## src/rtl/ws2811_rx.sv

```systemverilog
// WS2811 single-wire LED protocol receiver: decodes high-pulse widths into
// 24-bit GRB pixels, reporting pixel index, latch (long low) and framing errors.
module ws2811_rx #(
    parameter int T_MIN_HIGH = 8,
    parameter int T_THRESH   = 42,
    parameter int T_MAX_HIGH = 100,
    parameter int T_LATCH    = 2500
) (
    input  logic        clk,
    input  logic        rst,
    input  logic        din,
    output logic [23:0] pixel_data,
    output logic        pixel_valid,
    output logic [9:0]  pixel_index,
    output logic        latch,
    output logic        frame_error
);
    typedef enum logic [1:0] {WAIT_LATCH, IDLE, HIGH, LOW} state_e;

    localparam logic [11:0] LATCH_CNT  = 12'(T_LATCH);
    localparam logic [7:0]  MIN_CNT    = 8'(T_MIN_HIGH);
    localparam logic [7:0]  THRESH_CNT = 8'(T_THRESH);
    localparam logic [7:0]  ERR_CNT    = 8'(T_MAX_HIGH + 1);

    logic        sync1_q, sync1_d, sync2_q, sync2_d, prev_q, prev_d;
    state_e      state_q, state_d;
    logic [11:0] low_cnt_q, low_cnt_d;
    logic [7:0]  high_cnt_q, high_cnt_d;
    logic [4:0]  bit_cnt_q, bit_cnt_d;
    logic [23:0] shift_q, shift_d;
    logic [9:0]  pix_cnt_q, pix_cnt_d;
    logic [23:0] pixel_data_q, pixel_data_d;
    logic [9:0]  pixel_index_q, pixel_index_d;
    logic        pixel_valid_q, pixel_valid_d;
    logic        latch_q, latch_d;
    logic        frame_error_q, frame_error_d;

    logic        line, rise, latch_hit;
    logic [11:0] low_inc;
    logic [7:0]  high_inc;
    logic [4:0]  bit_inc;

    assign line     = sync2_q;
    assign rise     = sync2_q & ~prev_q;
    assign low_inc  = (low_cnt_q == 12'hFFF) ? low_cnt_q : low_cnt_q + 12'd1;
    assign high_inc = (high_cnt_q == 8'hFF) ? high_cnt_q : high_cnt_q + 8'd1;
    assign bit_inc  = (bit_cnt_q == 5'h1F) ? bit_cnt_q : bit_cnt_q + 5'd1;

    always_comb begin
        sync1_d       = din;
        sync2_d       = sync1_q;
        prev_d        = sync2_q;
        state_d       = state_q;
        low_cnt_d     = low_cnt_q;
        high_cnt_d    = high_cnt_q;
        bit_cnt_d     = bit_cnt_q;
        shift_d       = shift_q;
        pix_cnt_d     = pix_cnt_q;
        pixel_data_d  = pixel_data_q;
        pixel_index_d = pixel_index_q;
        pixel_valid_d = 1'b0;
        latch_d       = 1'b0;
        frame_error_d = 1'b0;
        latch_hit     = 1'b0;

        if (bit_cnt_q == 5'd24) begin
            pixel_valid_d = 1'b1;
            pixel_data_d  = shift_q;
            pixel_index_d = pix_cnt_q;
            bit_cnt_d     = '0;
            pix_cnt_d     = (pix_cnt_q == 10'h3FF) ? pix_cnt_q : pix_cnt_q + 10'd1;
        end

        case (state_q)
            WAIT_LATCH: begin
                low_cnt_d = line ? 12'd0 : low_inc;
                latch_hit = !line && (low_inc == LATCH_CNT);
            end
            IDLE: begin
                if (rise) begin
                    state_d    = HIGH;
                    high_cnt_d = 8'd1;
                end
            end
            HIGH: begin
                if (line) begin
                    high_cnt_d = high_inc;
                    if (high_inc == ERR_CNT) begin
                        frame_error_d = 1'b1;
                        bit_cnt_d     = '0;
                        shift_d       = '0;
                        low_cnt_d     = '0;
                        state_d       = WAIT_LATCH;
                    end
                end else if (high_cnt_q < MIN_CNT) begin
                    // Glitch: resume the interrupted low period; a zero low count
                    // means we came from IDLE, which never counts low time.
                    if (low_cnt_q == 12'd0) begin
                        state_d = IDLE;
                    end else begin
                        state_d   = LOW;
                        low_cnt_d = low_inc;
                        latch_hit = (low_inc == LATCH_CNT);
                    end
                end else begin
                    shift_d   = {shift_q[22:0], (high_cnt_q >= THRESH_CNT)};
                    bit_cnt_d = bit_inc;
                    low_cnt_d = 12'd1;
                    state_d   = LOW;
                end
            end
            LOW: begin
                if (rise) begin
                    state_d    = HIGH;
                    high_cnt_d = 8'd1;
                end else begin
                    low_cnt_d = low_inc;
                    latch_hit = (low_inc == LATCH_CNT);
                end
            end
            default: state_d = WAIT_LATCH;
        endcase

        if (latch_hit) begin
            latch_d       = 1'b1;
            frame_error_d = (bit_cnt_q != 5'd0);
            pix_cnt_d     = '0;
            bit_cnt_d     = '0;
            shift_d       = '0;
            low_cnt_d     = '0;
            state_d       = IDLE;
        end
    end

    always_ff @(posedge clk) begin
        if (rst) begin
            sync1_q       <= 1'b0;
            sync2_q       <= 1'b0;
            prev_q        <= 1'b0;
            state_q       <= WAIT_LATCH;
            low_cnt_q     <= '0;
            high_cnt_q    <= '0;
            bit_cnt_q     <= '0;
            shift_q       <= '0;
            pix_cnt_q     <= '0;
            pixel_data_q  <= '0;
            pixel_index_q <= '0;
            pixel_valid_q <= 1'b0;
            latch_q       <= 1'b0;
            frame_error_q <= 1'b0;
        end else begin
            sync1_q       <= sync1_d;
            sync2_q       <= sync2_d;
            prev_q        <= prev_d;
            state_q       <= state_d;
            low_cnt_q     <= low_cnt_d;
            high_cnt_q    <= high_cnt_d;
            bit_cnt_q     <= bit_cnt_d;
            shift_q       <= shift_d;
            pix_cnt_q     <= pix_cnt_d;
            pixel_data_q  <= pixel_data_d;
            pixel_index_q <= pixel_index_d;
            pixel_valid_q <= pixel_valid_d;
            latch_q       <= latch_d;
            frame_error_q <= frame_error_d;
        end
    end

    assign pixel_data  = pixel_data_q;
    assign pixel_index = pixel_index_q;
    assign pixel_valid = pixel_valid_q;
    assign latch       = latch_q;
    assign frame_error = frame_error_q;
endmodule

```

## config.mk

```make
export PLATFORM = ihp-sg13g2
export DESIGN_NAME = ws2811_rx
export DESIGN_NICKNAME = d
export VERILOG_FILES = /design/src/rtl/ws2811_rx.sv
export SDC_FILE = /design/constraint.sdc
export NUM_CORES = 1
export LEC_CHECK = 0
export ABC_CLOCK_PERIOD_IN_PS = 2300
export BUFFER_PORTS_ARGS = -buffer_cell sg13g2_buf_2
export CAP_MARGIN = 20
export CORE_AREA = 18 18 161 164
export DETAILED_ROUTE_END_ITERATION = 16
export DIE_AREA = 0 0 179 182
export GPL_ROUTABILITY_DRIVEN = 0
export SLEW_MARGIN = 5
export SYNTH_ARGS = -nofsm -noshare
export SYNTH_HDL_FRONTEND = slang
export SYNTH_SLANG_ARGS = --single-unit
```

## constraint.sdc

```tcl
create_clock -name clk -period 2.3 [get_ports clk]
set_input_delay 0.23 -clock clk [delete_from_list [all_inputs] [get_ports clk]]
set_output_delay 0.23 -clock clk [all_outputs]
set_load 0.05 [all_outputs]
```

## ihp-sg13g2_excerpts/config.mk

```make
# Some lines of ihp-sg13g2/config.mk
# The design's config.mk overrides what is set with ?=.
export DONT_USE_CELLS += \
sg13g2_lgcp_1 \
sg13g2_sighold \
sg13g2_slgcp_1 \
sg13g2_dfrbp_2
export IO_PLACER_V ?= Metal2
export IO_PLACER_H ?= Metal3
export CORE_MARGIN ?= 17.5
export PLACE_DENSITY ?= 0.65
export MIN_ROUTING_LAYER    ?= Metal2
export MAX_ROUTING_LAYER    ?= Metal5
```

## ihp-sg13g2_excerpts/tech.lef

```lef
# Some lines of ihp-sg13g2/lef/sg13g2_tech.lef
LAYER Metal2
  TYPE ROUTING ;
  DIRECTION VERTICAL ;
  PITCH 0.48 ;
  WIDTH 0.20 ;
END Metal2
LAYER Metal3
  TYPE ROUTING ;
  DIRECTION HORIZONTAL ;
  PITCH 0.42 ;
  WIDTH 0.20 ;
END Metal3
LAYER Metal4
  TYPE ROUTING ;
  DIRECTION VERTICAL ;
  PITCH 0.48 ;
  WIDTH 0.20 ;
END Metal4
LAYER Metal5
  TYPE ROUTING ;
  DIRECTION HORIZONTAL ;
  PITCH 0.42 ;
  WIDTH 0.20 ;
END Metal5
# Some lines of ihp-sg13g2/lef/sg13g2_stdcell.lef
SITE CoreSite
  CLASS CORE ;
  SIZE 0.48 BY 3.78 ;
END CoreSite
```

## ihp-sg13g2_excerpts/setRC.tcl

```tcl
# Some lines of ihp-sg13g2/setRC.tcl
# Resistance in kohm and capacitance in pF, per um of wire. Final timing uses extracted values instead.
set_layer_rc -layer Metal2 -resistance 2.53519E-03 -capacitance 1.69121E-04
set_layer_rc -layer Metal3 -resistance 1.54329E-03 -capacitance 1.82832E-04
set_layer_rc -layer Metal4 -resistance 6.31424E-04 -capacitance 1.66454E-04
set_layer_rc -layer Metal5 -resistance 6.84051E-04 -capacitance 8.57431E-05
set_wire_rc -signal -resistance 2.07259E-03 -capacitance 1.73072E-04
set_wire_rc -clock -resistance 2.48603E-03 -capacitance 1.44812E-04
```

## ihp-sg13g2_excerpts/cells.lib

```liberty
/* Parts of the Liberty data used for synthesis and timing (excerpt, values as in the source). It
   holds, for a selection of cell families, the type with the most total area after synthesis (run
   1). It also covers part of the worst setup path after synthesis (run 1). Some of that path's arcs
   have their delay table, with only the index points near the path's slews and loads. Of an arc's
   conditions, only those that set its delay on the path are kept. Further tables are examples, with
   their first few index points only. Everything else is left out. */
/* ihp-sg13g2/lib/sg13g2_stdcell_typ_1p20V_25C.lib */
library (sg13g2_stdcell_typ_1p20V_25C) {
  delay_model : table_lookup;
  capacitive_load_unit (1,pf);
  leakage_power_unit : "1pW";
  time_unit : "1ns";
  voltage_unit : "1V";
  nom_temperature : 25;
  nom_voltage : 1.2;
  operating_conditions (sg13g2_stdcell_typ_1p20V_25C) {
    process : 1;
    temperature : 25;
    voltage : 1.2;
  }
  power_lut_template (POWER_7x7ds1) {
    variable_1 : input_transition_time;
    variable_2 : total_output_net_capacitance;
  }
  lu_table_template (TIMING_DELAY_7x7ds1) {
    variable_1 : input_net_transition;
    variable_2 : total_output_net_capacitance;
  }
  power_lut_template (passive_POWER_7x1ds1) {
    variable_1 : input_transition_time;
  }
  cell (sg13g2_a21oi_1) {
    area : 9.072;
    cell_leakage_power : 114.477;
    pin (Y) {
      direction : "output";
      function : "!((A1*A2)+B1)";
    }
    pin (A1) {
      direction : "input";
      capacitance : 0.00301392;
      rise_capacitance : 0.00298592;
      fall_capacitance : 0.00304192;
    }
    pin (A2) {
      direction : "input";
      capacitance : 0.00304949;
      rise_capacitance : 0.00309582;
      fall_capacitance : 0.00300316;
    }
    pin (B1) {
      direction : "input";
      capacitance : 0.00287829;
      rise_capacitance : 0.0029488;
      fall_capacitance : 0.00280779;
    }
  }
  cell (sg13g2_a221oi_1) {
    area : 14.5152;
    pin (Y) {
      direction : "output";
      function : "!((A1*A2)+(B1*B2)+C1)";
      timing () {
        related_pin : "B1";
        timing_sense : negative_unate;
        timing_type : combinational;
        when : "(A1 * !A2 * B2 * !C1)";
        cell_rise (TIMING_DELAY_7x7ds1) {
          index_1 ("0.0186, 0.0966");
          index_2 ("0.001, 0.0234");
          values ( \
            "0.0954356, 0.296232", \
            "0.122105, 0.32595" \
          );
        }
      }
    }
    pin (A1) {
      direction : "input";
      capacitance : 0.00296655;
      rise_capacitance : 0.00294125;
      fall_capacitance : 0.00299185;
    }
    pin (A2) {
      direction : "input";
      capacitance : 0.00300247;
      rise_capacitance : 0.00305076;
      fall_capacitance : 0.00295419;
    }
    pin (B1) {
      direction : "input";
      capacitance : 0.00292453;
      rise_capacitance : 0.00291621;
      fall_capacitance : 0.00293285;
    }
    pin (B2) {
      direction : "input";
      capacitance : 0.00302059;
      rise_capacitance : 0.00308525;
      fall_capacitance : 0.00295594;
    }
    pin (C1) {
      direction : "input";
      capacitance : 0.0028559;
      rise_capacitance : 0.00293337;
      fall_capacitance : 0.00277843;
    }
  }
  cell (sg13g2_buf_1) {
    area : 7.2576;
    cell_leakage_power : 110.317;
    pin (X) {
      direction : "output";
      function : "A";
    }
    pin (A) {
      direction : "input";
      capacitance : 0.00226339;
      rise_capacitance : 0.00229273;
      fall_capacitance : 0.00223405;
    }
  }
  cell (sg13g2_buf_2) {
    area : 9.072;
    pin (X) {
      direction : "output";
      function : "A";
      timing () {
        related_pin : "A";
        timing_sense : positive_unate;
        timing_type : combinational;
        cell_rise (TIMING_DELAY_7x7ds1) {
          index_1 ("0.0186, 0.0966, 0.174, 0.3294");
          index_2 ("0.001, 0.0468");
          values ( \
            "0.0560683, 0.126202", \
            "0.0935084, 0.164723", \
            "0.117733, 0.190429", \
            "0.152792, 0.229717" \
          );
        }
        cell_fall (TIMING_DELAY_7x7ds1) {
          index_1 ("0.0186, 0.0966");
          index_2 ("0.001, 0.0468");
          values ( \
            "0.0610477, 0.122568", \
            "0.0973287, 0.160149" \
          );
        }
      }
    }
    pin (A) {
      direction : "input";
      capacitance : 0.00261926;
      rise_capacitance : 0.002663;
      fall_capacitance : 0.00257552;
    }
  }
  cell (sg13g2_dfrbpq_1) {
    area : 48.9888;
    cell_leakage_power : 510.516;
    pin (Q) {
      direction : "output";
      function : "IQ";
      timing () {
        related_pin : "CLK";
        timing_sense : non_unate;
        timing_type : rising_edge;
        cell_rise (TIMING_DELAY_7x7ds1) {
          index_1 ("0.0186, 0.0966, 0.174");
          index_2 ("0.001, 0.0234, 0.039");
          values ( \
            "0.156312, 0.221556, 0.264872", \
            "0.193883, 0.259702, 0.303134", \
            "0.219552, 0.28525, 0.328671" \
          );
        }
      }
    }
    pin (CLK) {
      direction : "input";
      capacitance : 0.00276968;
      rise_capacitance : 0.00296935;
      fall_capacitance : 0.00253673;
      internal_power () {
        rise_power (passive_POWER_7x1ds1) {
          index_1 ("0.0186, 0.0966");
          values ( \
            "0.0110468, 0.0106605" \
          );
        }
      }
    }
    pin (D) {
      direction : "input";
      capacitance : 0.00141962;
      rise_capacitance : 0.00140953;
      fall_capacitance : 0.00142972;
    }
    pin (RESET_B) {
      direction : "input";
      capacitance : 0.00508666;
      rise_capacitance : 0.00509659;
      fall_capacitance : 0.00507838;
    }
    ff (IQ,IQN) {
      clear : "RESET_B'";
      clocked_on : "CLK";
      next_state : "D";
    }
  }
  cell (sg13g2_nand2_1) {
    area : 7.2576;
    cell_leakage_power : 81.2456;
    pin (Y) {
      direction : "output";
      function : "!(A*B)";
      internal_power () {
        related_pin : "B";
        rise_power (POWER_7x7ds1) {
          index_1 ("0.0186, 0.0966, 0.174");
          index_2 ("0.001, 0.0234");
          values ( \
            "0.00191815, 0.00206323", \
            "0.00176814, 0.00192937", \
            "0.00188254, 0.00186873" \
          );
        }
      }
    }
    pin (A) {
      direction : "input";
      capacitance : 0.00288593;
      rise_capacitance : 0.00292764;
      fall_capacitance : 0.00284422;
    }
    pin (B) {
      direction : "input";
      capacitance : 0.00297812;
      rise_capacitance : 0.00309603;
      fall_capacitance : 0.0028602;
    }
  }
  cell (sg13g2_nand4_1) {
    area : 10.8864;
    pin (Y) {
      direction : "output";
      function : "!(A*B*C*D)";
      timing () {
        related_pin : "D";
        timing_sense : negative_unate;
        timing_type : combinational;
        cell_fall (TIMING_DELAY_7x7ds1) {
          index_1 ("0.0186, 0.0966");
          index_2 ("0.001, 0.0234");
          values ( \
            "0.0829563, 0.26089", \
            "0.108794, 0.289985" \
          );
        }
      }
    }
    pin (A) {
      direction : "input";
      capacitance : 0.00287103;
      rise_capacitance : 0.00290247;
      fall_capacitance : 0.00283958;
    }
    pin (B) {
      direction : "input";
      capacitance : 0.00301034;
      rise_capacitance : 0.00310698;
      fall_capacitance : 0.00291369;
    }
    pin (C) {
      direction : "input";
      capacitance : 0.00302907;
      rise_capacitance : 0.00313842;
      fall_capacitance : 0.00291972;
    }
    pin (D) {
      direction : "input";
      capacitance : 0.00299934;
      rise_capacitance : 0.00312127;
      fall_capacitance : 0.00287742;
    }
  }
  cell (sg13g2_nor2_1) {
    area : 7.2576;
    pin (Y) {
      direction : "output";
      function : "!(A+B)";
      timing () {
        related_pin : "B";
        timing_sense : negative_unate;
        timing_type : combinational;
        cell_fall (TIMING_DELAY_7x7ds1) {
          index_1 ("0.0186, 0.0966");
          index_2 ("0.001, 0.0234");
          values ( \
            "0.0219387, 0.0737406", \
            "0.0431965, 0.119781" \
          );
        }
      }
    }
    pin (A) {
      direction : "input";
      capacitance : 0.00304068;
      rise_capacitance : 0.00301218;
      fall_capacitance : 0.00306918;
    }
    pin (B) {
      direction : "input";
      capacitance : 0.00291906;
      rise_capacitance : 0.00299277;
      fall_capacitance : 0.00284534;
    }
  }
  cell (sg13g2_o21ai_1) {
    area : 9.072;
    cell_leakage_power : 126.64;
    pin (Y) {
      direction : "output";
      function : "!((A1+A2)*B1)";
    }
    pin (A1) {
      direction : "input";
      capacitance : 0.00337155;
      rise_capacitance : 0.00346418;
      fall_capacitance : 0.00327892;
    }
    pin (A2) {
      direction : "input";
      capacitance : 0.0033406;
      rise_capacitance : 0.00352754;
      fall_capacitance : 0.00315366;
    }
    pin (B1) {
      direction : "input";
      capacitance : 0.00320963;
      rise_capacitance : 0.00329962;
      fall_capacitance : 0.00311964;
    }
  }
}
```

== Word-level counts from Yosys, hierarchy flattened ==
Index checks and enable logic that the tools add are counted.

* Register bits: 101

* Add/subtract/negate cells: 4
* $lt $le $gt $ge: 2
* Eq/ne operators: 20
* Multiplexer cells: 39
* Bitwise logic cells: 3
* Reduce and logical (&&, ||, !) cells: 16

{| class="wikitable"
|+ Operator list
! kind !! number
|-
| $mux 12 || 7
|-
| $mux 24 || 3
|-
| $pmux 12 s3 || 1
|-
| $mux 5 || 6
|-
| $eq 12x12->1 const B || 2
|-
| $mux 8 || 3
|-
| $pmux 8 s2 || 1
|-
| $add 12x1->12 const B || 1
|-
| $logic_not 12->1 || 1
|-
| $ne 4x4->1 const B || 3
|-
| $reduce_and 3->1 || 4
|-
| $mux 1 || 11
|-
| $add 10x1->10 const B || 1
|-
| $eq 10x10->1 const B || 1
|-
| $eq 5x5->1 const B || 2
|-
| $mux 2 || 5
|-
| $add 8x1->8 const B || 1
|-
| $eq 8x7->1 const B || 1
|-
| $eq 8x8->1 const B || 1
|-
| $ge 8x6->1 const B || 1
|-
| $lt 8x4->1 const B || 1
|-
| $ne 2x2->1 const B || 3
|-
| $reduce_bool 3->1 || 2
|-
| $add 5x1->5 const B || 1
|-
| 17 further kinds || 21
|}

== Depth between registers and ports, before layout ==
Gate-level depths: netlist (run 1).

* Depth after elaboration: 9
* Gate-level depth with buffers: 9

== Least setup slack after synthesis (run 1) ==
No wires, ideal clock.

* Kind: reg-to-reg
* From: register state_q[0]
* To: register low_cnt_q[4]
* Data arrival time: 1.078 ns
* Slack: 1.084 ns
* Stages on the path, launching flop included: 10
* Path buffers: 4
* Period minus slack after synthesis: 1.216 ns
* Cells stage by stage: dfrbpq_1 buf_4 nand2b_1 nor2_1 buf_2 a221oi_1 buf_2 buf_4 nand4_1 a221oi_1

* Longest elaborated chain between the ends: 3
* Elaborated cells between the ends (all ways): 11

{| class="wikitable"
|+ RTL lines
! item !! RTL line !! source
|-
| start, declared || 26 || <nowiki>state_e state_q, state_d;</nowiki>
|-
| start signal, assigned || 155 || <nowiki>state_q <= state_d;</nowiki>
|-
| $eq 2x2->1 / $logic_not 2->1 (equally long branches) || 74 || <nowiki>case (state_q)</nowiki>
|-
| $ne 4x4->1 (no source line) (tied with other cells) || - ||
|-
| $reduce_and 4->1 (no source line) / $reduce_or 2->1 (equally long branches) || - ||
|-
| end signal, assigned || 156 || <nowiki>low_cnt_q <= low_cnt_d;</nowiki>
|-
| end, declared || 27 || <nowiki>logic [11:0] low_cnt_q, low_cnt_d;</nowiki>
|}

Parallel ways exist; a longest one is shown, timed or not.
A chain may end at the register's enable or synchronous reset.

== Worst setup path in the final report (run 1) ==
* From: register high_cnt_q[3]
* To: register pix_cnt_q[8]

* Longest elaborated chain between the ends: 5

{| class="wikitable"
|+ RTL lines
! item !! RTL line !! source
|-
| start, declared || 28 || <nowiki>logic [7:0] high_cnt_q, high_cnt_d;</nowiki>
|-
| start signal, assigned || 157 || <nowiki>high_cnt_q <= high_cnt_d;</nowiki>
|-
| $lt 8x4->1 || 95 || <nowiki>end else if (high_cnt_q < MIN_CNT) begin</nowiki>
|-
| $mux 1 || 95 ||
|-
| $mux 1 || 86 || <nowiki>if (line) begin</nowiki>
|-
| $pmux 1 s3 || 74 ||
|-
| $reduce_or 2->1 (no source line) || - ||
|-
| end signal, assigned || 160 || <nowiki>pix_cnt_q <= pix_cnt_d;</nowiki>
|-
| end, declared || 31 || <nowiki>logic [9:0] pix_cnt_q, pix_cnt_d;</nowiki>
|}

Every way passes these cells.

== Use of the excerpt's cells after synthesis (run 1) ==
{| class="wikitable"
|+ Cells by type
! cell !! number !! area (um^2)
|-
| dfrbpq_1 || 101 || 4947.9
|-
| nand2_1 || 109 || 791.1
|-
| a21oi_1 || 80 || 725.8
|-
| o21ai_1 || 40 || 362.9
|-
| buf_1 || 29 || 210.5
|-
| nor2_1 || 28 || 203.2
|-
| a221oi_1 || 13 || 188.7
|-
| buf_2 || 11 || 99.8
|-
| nand4_1 || 8 || 87.1
|-
| types not in the excerpt (20) || 146 || 1531.1
|-
| total || 565 || 9147.9
|}

== Slew, load and delay along the worst setup path after synthesis (run 1) ==
No wires, ideal clock.

* Kind: reg-to-reg
* Launch clock arrival: 0.0000 ns

{| class="wikitable"
|+ Arc by arc
! cell !! pins !! transitions !! slew at the input (ns) !! fanout !! output load (pF) !! arc delay (ns)
|-
| dfrbpq_1 || CLK to Q || rise to rise || 0.0000 || 1 || 0.0039 || 0.1557
|-
| buf_4 || A to X || rise to rise || 0.0281 || 8 || 0.0227 || 0.0937
|-
| nand2b_1 || A_N to Y || rise to rise || 0.0400 || 4 || 0.0114 || 0.0919
|-
| nor2_1 || B to Y || rise to fall || 0.0648 || 1 || 0.0026 || 0.0392
|-
| buf_2 || A to X || fall to fall || 0.0270 || 10 || 0.0304 || 0.1045
|-
| a221oi_1 || A2 to Y || fall to rise || 0.0584 || 1 || 0.0027 || 0.1489
|-
| buf_2 || A to X || rise to rise || 0.1036 || 4 || 0.0114 || 0.1119
|-
| buf_4 || A to X || rise to rise || 0.0384 || 10 || 0.0299 || 0.1052
|-
| nand4_1 || D to Y || rise to fall || 0.0472 || 1 || 0.0029 || 0.1079
|-
| a221oi_1 || B1 to Y || fall to rise || 0.0762 || 1 || 0.0014 || 0.1188
|}

* Data arrival time: 1.0777 ns
* Data required time: 2.1622 ns
* Slack: 1.0845 ns

==> results of run 1 <==
## layer usage
| metal | routed length, um | track usage [%] | up-vias | part of all wire [%] |
|---|---|---|---|---|
| Metal5 | 0 | 0 | - | 0 |
| Metal4 | 338 | 0.0948 | 0 | 2.3 |
| Metal3 | 6050 | 9.49 | 85 | 42 |
| Metal2 | 8180 | 16.2 | 1787 | 56 |
| Metal1 | - | - | 2210 | - |
## registers in the layout, summed over array words and instances, names as in the netlist
| signal | cells |
|---|---|
| pix_cnt_q | 10 |
| bit_cnt_q | 5 |
| prev_q | 1 |
| frame_error | 1 |
| sync1_q | 1 |
| shift_q | 24 |
| high_cnt_q | 8 |
| pixel_index | 10 |
| pixel_valid | 1 |
| latch | 1 |
| state_q | 2 |
| pixel_data | 24 |
| line | 1 |
| low_cnt_q | 12 |
## power by group
group          total, mW  internal (mW)  switching [mW]
Clock               1.57           1.05           0.511
Combinational     0.0568         0.0117          0.0451
Sequential          2.39           2.38         0.00395
## worst paths after layout
kind	from	endpoint	slack, ns	cells past startpoint
max reg2reg	high_cnt_q[3]	pix_cnt_q[8]	0.56	7
min	din	sync1_q	0.09	2
min reg2reg	sync1_q	line	0.27	1
max	high_cnt_q[3]	pix_cnt_q[8]	0.56	7
## worst max-delay path, stage by stage (launching register included)
cell and delay [ns]:
dfrbpq_1 0.24, nor4_2 0.23, a22oi_1 0.21, nor4_2 0.24, or2_1 0.21, buf_1 0.18
buf_1 0.21, nor3_1 0.08
## kinds of logic after synthesis
| group | Yosys count |
|---|---|
| flip-flops | 101 |
| buffers and inverters | 77 |
| AND/OR/NAND/NOR | 233 |
| AO/OA/AOI/OAI | 146 |
| other | 1 |
| XOR/XNOR | 7 |
## final cells by class
type,instances,area (um^2),area share [%]
flip-flops and latches,101,4950,45.8
multi-input cells,386,3520,32.5
clock buffers,17,749,6.93
tie cells,101,733,6.78
repair buffers,82,666,6.16
inverters,25,136,1.26
clock inverters,11,59.9,0.554
## cell usage in the layout (no fill, tap or decap)
master / instances
o21ai_1: 40
buf_8: 1
or4_1: 2
buf_2: 39
a21oi_1: 80
nor2_1: 28
nor4_2: 2
and2_1: 9
dfrbpq_1: 101
and4_1: 3
nor4_1: 7
a21o_1: 5
nand2b_1: 11
nand4_1: 8
tiehi: 101
xnor2_1: 7
nor3_1: 15
buf_16: 16
inv_1: 36
buf_1: 43
or2_1: 2
a22oi_1: 8
nand3_1: 19
and3_1: 7
a221oi_1: 13
nor3_2: 2
nor2b_1: 8
nand2_1: 109
nand3b_1: 1
==> impl_results.md, run 1 <==
* Sequential-to-total area share from yosys stat at 54.1%
* Startpoint Class: flop
* Final setup vio count at 0
* Post-DP Area at 10000 um^2
* Total power at 4.01 mW
* Total die area at 32600 um^2
* Drt drc at 0
* Initial Util at 44.7%
* Worst-margin pin slew at 0.489 ns
* Max-fanout violation count at 1
* Post-Layout Cell Count at 723
* Share of cells above drive strength 1 at 8.30%
* ANT cells at 0
* Starting DRC count in detailed routing at 214
* Hpwl dp at 10800 um
* Multiplexer area fraction after synthesis at 0%
* Fmax at 576 MHz
* Status: finished, violations left
* CTS Buf Count at 17
* Root Driver: buf_8
* RSZ-0062 raised after global routing: no
* Hold Fails Final Rpt at 0
* Final design utilization at 52.8%
* H-tree levels at 4
* GR Overflow Total at 0
* Skew-Pair Late Insertion Delay at 0.29 ns
* Row count at 38
* Top Ports at 40
* Core ar. at 20500 um^2
* Clk_skew at 0.00707 ns
* Main synth FF type: dfrbpq_1
* Yosys warnings at 1
* Ranking of synthesized cells by area: dfrbpq_1 54%, nand2_1 8.6%, a21oi_1 7.9%
* Antenna viol nets, final at 0
* Fillers at 1191
* First-pass GRT wire length at 24300 um
* Crit path max fanout at 8
* 1st-pass router iterations at 4
* PortBufs at 39
* Area delta synth->final at 18.2%
* Relative slew slack at 80.5%
* Via density at 5.65
* Die Y at 182 um
* Hold WC Path Type: input pin to flop
* Max Cap Viol at 0
* CP required at 2.47 ns
* Critical path data arrival time at 1.90 ns
* Post-route cell area at 10800 um^2
* Synth area leader: dfrbpq_1
* Vias at 4082
* Synth cell count leaders: 109 x nand2_1, 101 x dfrbpq_1, 80 x a21oi_1
* Post-Syn Instances at 565
* Min Tclk post-route at 1.74 ns
* CTS tree: built
* Die Width at 179 um
* Area of the mapped netlist at 9150 um^2
* Number of global-route vias before repair at 4092
* Setup TNS at 0 ns
* Initial antenna violation count at 0
* Period utilization at 75.4%
* Failing checks: fanout limit
* Power density cells at 371 nW/um^2
* Fin nets at 717
* Hold-fix buffers, CTS at 0
* Clock sink count at 101
* Hold_ws at 0.0869 ns
* Avg WL per Cell at 20.2 um
* Top-count cell post-synth: nand2_1
* Number of synthesized register bits at 101
* Top-area cell type share of the netlist area at 54.1%
* Syn Area/Cell at 16.2 um^2
* Post-Route WL at 14600 um
* Simple-gate share of the synthesized area at 21.7%
* Compound-Gate Fraction of Synth Area at 15.6%
* Worst Setup End Kind: flop
* Post-synthesis cell type count at 29
* Pin count of the biggest net entering global routing at 17
* Place WS at 0.562 ns
* Post-CTS setup buffer count at 0
* Clock-pin transition on the worst setup and hold timing paths at 0.03 ns
* Clock Path Buffers at 2
* Resized Gates After CTS at 0
* Xor and xnor area share after synthesis at 1.11%
* VDD IR max at 8040 uV
* Tapcells inserted at 0
* Static leakage at 646 nW
* WS Path Type: flop to flop
* Total GRT Usage at 6.28%
* Largest family of logic cells by synthesized area: simple AND/OR/NAND/NOR gates
* Final Max Tran Viols at 0
* Post-Place Cells at 695
* Fin worst setup slack at 0.565 ns
(Power assumes the default switching activity.)
==> inputs of run 2 (changes only) <==
--- a/config.mk
+++ b/config.mk
@@ -5,7 +5,7 @@
 export SDC_FILE = /design/constraint.sdc
 export NUM_CORES = 1
 export LEC_CHECK = 0
-export ABC_CLOCK_PERIOD_IN_PS = 2300
+export ABC_CLOCK_PERIOD_IN_PS = 1800
 export BUFFER_PORTS_ARGS = -buffer_cell sg13g2_buf_2
 export CAP_MARGIN = 20
 export CORE_AREA = 18 18 161 164
==> constraint.sdc (replaced) <==
create_clock -name clk -period 1.8 [get_ports clk]
set_input_delay 0.18 -clock clk [delete_from_list [all_inputs] [get_ports clk]]
set_output_delay 0.18 -clock clk [all_outputs]
set_load 0.05 [all_outputs]
==> run 2 against run 1 <==
Compared with the run above:
- the flow still finishes with violations (fanout limit)
- sequential cell count unchanged
- combinational power increased by 28%
- sequential share of layout area decreased by 0.38 points
- critical path depth is the same
- die area unchanged
- critical path type unchanged
- largest power group unchanged
==> impl_results.md, run 2 (synthesized netlist as in run 1, its figures left out) <==
* Via density at 5.50 (-2.6%)
* Crit path cell chain: nor4_2 > a22oi_1 > nor4_2 > or2_1 > buf_2 > buf_1 > a221oi_1
* Fin nets at 723 (+0.84%)
* Initial antenna violation count at 0 (unchanged)
* Fin worst setup slack at 0.221 ns (-0.344 ns)
* Status: finished, violations left
* Root Driver: buf_8
* Resized Gates After CTS at 0 (unchanged)
* Final design utilization at 53.2% (+0.44 points)
* Worst Hold Launch: rst
* Antenna viol nets, final at 0 (unchanged)
* Clock sink count at 101 (unchanged)
* Skew-Pair Late Insertion Delay at 0.30 ns (about the same)
* Critical path data arrival time at 1.73 ns (-0.17 ns)
* Area delta synth->final at 19.2%
* Number of global-route vias before repair at 4007 (-2.1%)
* Hold Fails Final Rpt at 0 (unchanged)
* Final setup vio count at 0 (unchanged)
* Crit path max fanout at 8 (unchanged)
* H-tree levels at 4 (unchanged)
* Post-route cell area at 10900 um^2 (+0.84%)
* Fillers at 1152 (-3.3%)
* Fmax at 633 MHz (+9.9%)
* Post-DP Area at 10100 um^2 (+0.74%)
* Max Cap Viol at 0 (unchanged)
* Hold Crit Endpoint: pixel_data[14]
* Crit path largest cell delay at 0.24 ns (about the same)
* Power Internal at 4.41 mW (+28%)
* Tapcells inserted at 0 (unchanged)
* ANT cells at 0 (unchanged)
* Critical R2R Capture: low_cnt_q[5]
* GR Overflow Total at 0 (unchanged)
* Hold WC Path Type: input pin to flop
* Worst-margin pin slew at 0.472 ns (-0.0167 ns)
* Total GRT Usage at 6.24% (-0.039 points)
* Post-Place Cells at 700 (+0.72%)
* Worst Reg2Reg Path Length in Cells at 7 (unchanged)
* PortBufs at 39 (unchanged)
* P_sw at 721 uW (+29%)
* Hold_ws at 0.176 ns (+0.0892 ns)
* Vias at 4010 (-1.8%)
* Commonest cells after routing, fill and taps aside: 109 x nand2_1, 101 x dfrbpq_1, 101 x tiehi
* Power density cells at 471 nW/um^2 (+27%)
* Post-Route WL at 14600 um (about the same)
* Post-Layout Cell Count at 729 (+0.83%)
* Row count at 38 (unchanged)
* Pin count of the biggest net entering global routing at 17 (unchanged)
* Final Max Tran Viols at 0 (unchanged)
* Die Width at 179 um (unchanged)
* FF-to-FF Start: high_cnt_q[3]
* Commonest non-fill, non-tap cell in the layout: nand2_1
* Relative slew slack at 81.2% (+0.66 points)
* Max-fanout violation count at 1 (unchanged)
* Total die area at 32600 um^2 (unchanged)
* Gate power share at 1.4% (about the same)
* Net Sw Frac at 14.1% (+0.10 points)
* Clk_skew at 0.0162 ns (+0.00918 ns)
* Avg WL per Cell at 20.0 um (-0.75%)
* Slowest cell on the critical path: dfrbpq_1
* Static leakage at 648 nW (+0.34%)
* Share of cells above drive strength 1 at 8.92% (+0.62 points)
* Highest metal used: Metal4
* Setup TNS at 0 ns (unchanged)
* Clock share of power at 39.1% (about the same)
* Sequential share of power at 59.5% (about the same)
* Core ar. at 20500 um^2 (unchanged)
* Metal2 Wirelength at 8670 um (+5.9%)
* Starting DRC count in detailed routing at 259 (+21%)
* 1st-pass router iterations at 4 (unchanged)
* Total power at 5.13 mW (+28%)
* Worst Setup End Kind: flop
* CTS Buf Count at 17 (unchanged)
* First-pass GRT wire length at 24200 um (-0.39%)
* Period utilization at 87.7% (+12 points)
* CTS tree: built
* Hpwl dp at 11100 um (+3.4%)
* Crit-path leading delay family: simple AND/OR/NAND/NOR gates
* Top Ports at 40 (unchanged)
* Min Tclk post-route at 1.58 ns (-0.156 ns)
* VDD IR max at 9950 uV (+24%)
* Clock Path Buffers at 2 (unchanged)
* RSZ-0062 raised after global routing: no
* Bufs and invs on worst path at 2 (unchanged)
* Die Y at 182 um (unchanged)
* Most common cell on crit path: nor4_2
* Clock-pin transition on the worst setup and hold timing paths at 0.03 ns (about the same)
* Failing checks: fanout limit
* Startpoint Class: flop
* Drt drc at 0 (unchanged)
* Place WS at 0.222 ns (-0.340 ns)
* Worst Hold Path Cells at 3 (+1)
* Metal4 routed WL at 234 um (-31%)
* Initial Util at 44.7% (unchanged)
* Reg2Reg Setup Slack at 0.22 ns (-0.34 ns)
* WL Metal3 at 5680 um (-6.1%)
* CP required at 1.95 ns (-0.52 ns)
* WS Path Type: flop to flop
## run 2: changes by cell type in the layout (fill, tap and decap cells not counted)
cell	delta
buf_2	+3
buf_8	+2
dlygate4sd3_1	+1
## run 2: worst max path at each step
stage                             start           end  slack (ns)  cells past startpoint
final                     high_cnt_q[3]  low_cnt_q[5]        0.22                      7
after global routing         state_q[0]  low_cnt_q[5]       0.008                      7
after CTS                 high_cnt_q[7]  low_cnt_q[5]        0.21                      7
after detailed placement  high_cnt_q[3]  low_cnt_q[5]        0.22                      7
after global placement    high_cnt_q[3]   shift_q[13]        0.32                      6
after floorplan              state_q[0]  low_cnt_q[4]        0.58                      9
## run 2: power by group through the flow
| stage | registers [mW] | clock network, mW | logic (mW) |
|---|---|---|---|
| after global placement | 3.08 | 0 | 0.0679 |
| after detailed placement | 3.08 | 0 | 0.0693 |
| after global routing | 3.05 | 2.14 | 0.0850 |
| after CTS | 3.05 | 2.05 | 0.0694 |
| after floorplan | 3.08 | 0 | 0.0709 |
| final | 3.05 | 2.01 | 0.0729 |
## run 2: routing by layer
metal / global-route usage [%] / up-vias
Metal1: - / 2221
Metal2: 17.0 / 1725
Metal3: 8.77 / 64
Metal4: 0 / 0
Metal5: 0 / -
## run 2: timing repair
action | 4_1_cts | 5_1_grt
hold endpoints to repair | 0 | 1
setup buffers | 0 | 0
hold buffers | 0 | 1
## run 2: area by class of cell
type | instances | area (um^2) | share of cell area (%)
Multi-Input combinational cell | 386 | 3520 | 32.3
Clock inverter | 11 | 59.9 | 0.549
Inverter | 25 | 136 | 1.25
Timing Repair Buffer | 88 | 757 | 6.94
Clock buffer | 17 | 749 | 6.87
Sequential cell | 101 | 4950 | 45.4
Tie cell | 101 | 733 | 6.72
## run 2: worst reg2reg max path, stage delays in order (launching register included)
cell and delay (ns):
dfrbpq_1 0.24, nor4_2 0.23, a22oi_1 0.21, nor4_2 0.19, or2_1 0.18, buf_2 0.15
buf_1 0.18, a221oi_1 0.07
==> inputs of run 3 (changes only) <==
--- a/config.mk
+++ b/config.mk
@@ -5,13 +5,15 @@
 export SDC_FILE = /design/constraint.sdc
 export NUM_CORES = 1
 export LEC_CHECK = 0
+export ABC_AREA = 1
 export ABC_CLOCK_PERIOD_IN_PS = 1800
 export BUFFER_PORTS_ARGS = -buffer_cell sg13g2_buf_2
 export CAP_MARGIN = 20
-export CORE_AREA = 18 18 161 164
+export CORE_AREA = 18 18 162 165
 export DETAILED_ROUTE_END_ITERATION = 16
-export DIE_AREA = 0 0 179 182
+export DIE_AREA = 0 0 180 183
 export GPL_ROUTABILITY_DRIVEN = 0
+export HOLD_SLACK_MARGIN = 0.1
 export SLEW_MARGIN = 5
 export SYNTH_ARGS = -nofsm -noshare
 export SYNTH_HDL_FRONTEND = slang
==> run 3 against run 2 <==
Compared with the run above:
- the run still ends with fanout limit unresolved
- sequential power barely moved
- cell count rose by 8.6%
- non-clock buffer count rose by 6
- first-iteration DRC count fell by 32%
- maximum frequency fell by 4.4%
- clock power barely moved
- via count rose by 4.8%
- design area rose by 2.7%
- power rose by 0.25%
- critical path depth rose by 5
- synthesized area rose by 2.2%
- critical path type unchanged
- critical endpoint is now shift_q[16]
==> impl_results.md, run 3 <==
* Fin nets at 786 (+8.7%)
* Crit-path leading delay family: simple AND/OR/NAND/NOR gates
* 1st-pass router iterations at 4 (unchanged)
* Place WS at 0.0780 ns (-0.144 ns)
* Area delta synth->final at 19.7%
* Initial Util at 45.4% (+0.69 points)
* Relative slew slack at 84.9% (+3.8 points)
* Post-Syn Instances at 602 (+6.5%)
* CTS tree: built
* Min Tclk post-route at 1.65 ns (+0.0722 ns)
* Commonest cells after routing, fill and taps aside: 101 x dfrbpq_1, 101 x tiehi, 95 x a21oi_1
* Worst Setup End Kind: flop
* ANT cells at 0 (unchanged)
* Clock Path Buffers at 2 (unchanged)
* Post-synthesis cell type count at 30 (+3.4%)
* Final setup vio count at 0 (unchanged)
* Ranking of synthesized cells by area: dfrbpq_1 53%, a21oi_1 9.2%, o21ai_1 7.4%
* Die Width at 180 um (+0.56%)
* Clock-pin transition on the worst setup and hold timing paths at 0.03 ns (about the same)
* Top Ports at 40 (unchanged)
* CP required at 1.97 ns (+0.02 ns)
* Crit path cell chain: nand2_2 > nor3_2 > nand3_1 > nor3_2 > nor2b_2 > nand3_1 > nand2_2 > buf_4 > inv_16 > buf_1 > a21oi_1 > nor2_1
* Multi-input logic area at 3430 um^2 (-2.5%)
* Worst-margin pin slew at 0.378 ns (-0.0947 ns)
* Clock sink count at 101 (unchanged)
* Starting DRC count in detailed routing at 177 (-32%)
* Post-Layout Cell Count at 792 (+8.6%)
* Post-Route WL at 14400 um (-1.5%)
* Total GRT Usage at 6.17% (-0.069 points)
* Main synth FF type: dfrbpq_1
* Drt drc at 0 (unchanged)
* Worst Hold Path Cells at 1 (-2)
* Static leakage at 641 nW (-1.1%)
* Number of synthesized register bits at 101 (unchanged)
* Yosys warnings at 1 (unchanged)
* Setup TNS at 0 ns (unchanged)
* Pin count of the biggest net entering global routing at 17 (unchanged)
* Tapcells inserted at 0 (unchanged)
* Total die area at 32900 um^2 (+1.1%)
* Sequential-to-total area share from yosys stat at 52.9% (-1.2 points)
* Antenna viol nets, final at 0 (unchanged)
* Fillers at 1169 (+1.5%)
* Critical path data arrival time at 1.82 ns (+0.09 ns)
* Vias at 4202 (+4.8%)
* Number of global-route vias before repair at 4208 (+5.0%)
* WS Path Type: flop to flop
* Bufs and invs on worst path at 3 (+1)
* Share of cells above drive strength 1 at 10.7% (+1.8 points)
* Max-fanout violation count at 1 (unchanged)
* Reg2Reg Setup Slack at 0.15 ns (-0.07 ns)
* First-pass GRT wire length at 24500 um (+0.86%)
* Fmax at 605 MHz (-4.4%)
* Synth cell count leaders: 101 x dfrbpq_1, 95 x a21oi_1, 76 x o21ai_1
* Post-route cell area at 11200 um^2 (+2.7%)
* Core ar. at 20600 um^2 (+0.67%)
* FF-to-FF Start: high_cnt_q[1]
* Top-count cell post-synth: dfrbpq_1
* GR Overflow Total at 0 (unchanged)
* Crit path largest cell delay at 0.23 ns (about the same)
* Sequential Area at 4950 um^2 (unchanged)
* Area of the mapped netlist at 9350 um^2 (+2.2%)
* Hpwl dp at 11100 um (-0.15%)
* Via density at 5.31 (-3.5%)
* Syn Area/Cell at 15.5 um^2 (-4.1%)
* H-tree levels at 4 (unchanged)
* Worst Reg2Reg Path Length in Cells at 12 (+5)
* Worst Hold Launch: sync1_q
* Root Driver: buf_8
* Row count at 38 (unchanged)
* Final Max Tran Viols at 0 (unchanged)
* Synth area leader: dfrbpq_1
* Power density cells at 460 nW/um^2 (-2.4%)
* Critical R2R Capture: shift_q[16]
* Max Cap Viol at 0 (unchanged)
* Slowest cell on the critical path: nand3_1
* Die Y at 183 um (+0.55%)
* Hold Fails Final Rpt at 0 (unchanged)
* Period utilization at 91.8% (+4.0 points)
* CTS Buf Count at 17 (unchanged)
* Final design utilization at 54.3% (+1.1 points)
* VDD IR max at 9270 uV (-6.8%)
* Fin worst setup slack at 0.148 ns (-0.0722 ns)
* Top-area cell type share of the netlist area at 52.9% (-1.2 points)
* Hold Crit Endpoint: line
* Skew-Pair Late Insertion Delay at 0.30 ns (about the same)
* Initial antenna violation count at 0 (unchanged)
* Crit path max fanout at 8 (unchanged)
* Hold WC Path Type: flop to flop
* Failing checks: fanout limit
* Status: finished, violations left
* Clk_skew at 0.00664 ns (-0.00960 ns)
* PortBufs at 39 (unchanged)
* Post-DP Area at 10300 um^2 (+2.3%)
* Post-Place Cells at 757 (+8.1%)
* Avg WL per Cell at 18.1 um (-9.3%)
* Startpoint Class: flop
## run 3: changes by cell type after synthesis, sizes merged, moves of 5 or more
cell / previous run / this run
buf: 52 / 32
nand2: 109 / 71
a22oi: 8 / 0
nor2: 28 / 64
o21ai: 40 / 76
and2: 9 / 3
inv: 25 / 81
a221oi: 13 / 1
a21oi: 80 / 96
and3: 7 / 2
a21o: 5 / 0
## run 3: layout make-up
type,instances,share of cell area [%]
clock inverters,11,0.535
repair buffers,94,7.07
flip-flops and latches,101,44.2
clock buffers,17,6.69
tie cells,101,6.55
inverters,81,4.31
multi-input cells,387,30.6
## run 3: worst max-delay path by stage
stage	to	startpoint	cells after the start	slack, ns
global route	shift_q[4]	high_cnt_q[1]	13	-0.01
CTS	shift_q[10]	low_cnt_q[2]	11	0.06
detailed placement	shift_q[10]	low_cnt_q[2]	11	0.08
finish	shift_q[16]	high_cnt_q[1]	12	0.15
global placement	shift_q[9]	low_cnt_q[2]	11	0.11
floorplan	pix_cnt_q[6]	low_cnt_q[2]	9	0.40
## run 3: cells by family (layout without fill, tap and decap cells)
logic type	count (synthesis)	count (layout)	synth area share (%)
DFF	101	101	52.9
AOI/OAI and AO/OA	173	173	16.9
buffers and inverters	113	203	10.3
other	1	101	0.0776
xor gates and xnor gates	9	9	1.40
and+or+nand+nor	205	205	18.4
## run 3: metrics by stage
step | hold slack [ns] | power, mW
detailed placement | 0.251 | 3.17
global route | 0.267 | 5.29
floorplan | 0.246 | 3.15
CTS | 0.251 | 5.19
global placement | 0.249 | 3.17
finish | 0.256 | 5.15
## run 3: per-layer routing
| metal | GRT usage [%] | wire [um] |
|---|---|---|
| Metal3 | 9.04 | 5930 |
| Metal4 | 0.303 | 390 |
| Metal5 | 0 | 0 |
| Metal2 | 16.3 | 8040 |
## run 3: worst register-to-register path: stages (launching register included)
cell and delay (ns):
dfrbpq_1 0.22, nand2_2 0.10, nor3_2 0.17, nand3_1 0.23
nor3_2 0.13, nor2b_2 0.07, nand3_1 0.09, nand2_2 0.07
buf_4 0.12, inv_16 0.04, buf_1 0.15, a21oi_1 0.06
nor2_1 0.08
## run 3: report_power, final
part	internal [mW]	switching [mW]	total, mW
Combinational	0.0248	0.0678	0.0926
Sequential	3.05	0.00564	3.05
Clock	1.35	0.653	2.00
Total	4.42	0.726	5.15
## run 3: timing repair
item,in CTS,in global routing
setup buffers,0,5
hold endpoints to repair,5,0
endpoints found under the setup margin,0,43
resized for setup,0,4
hold buffers,2,0
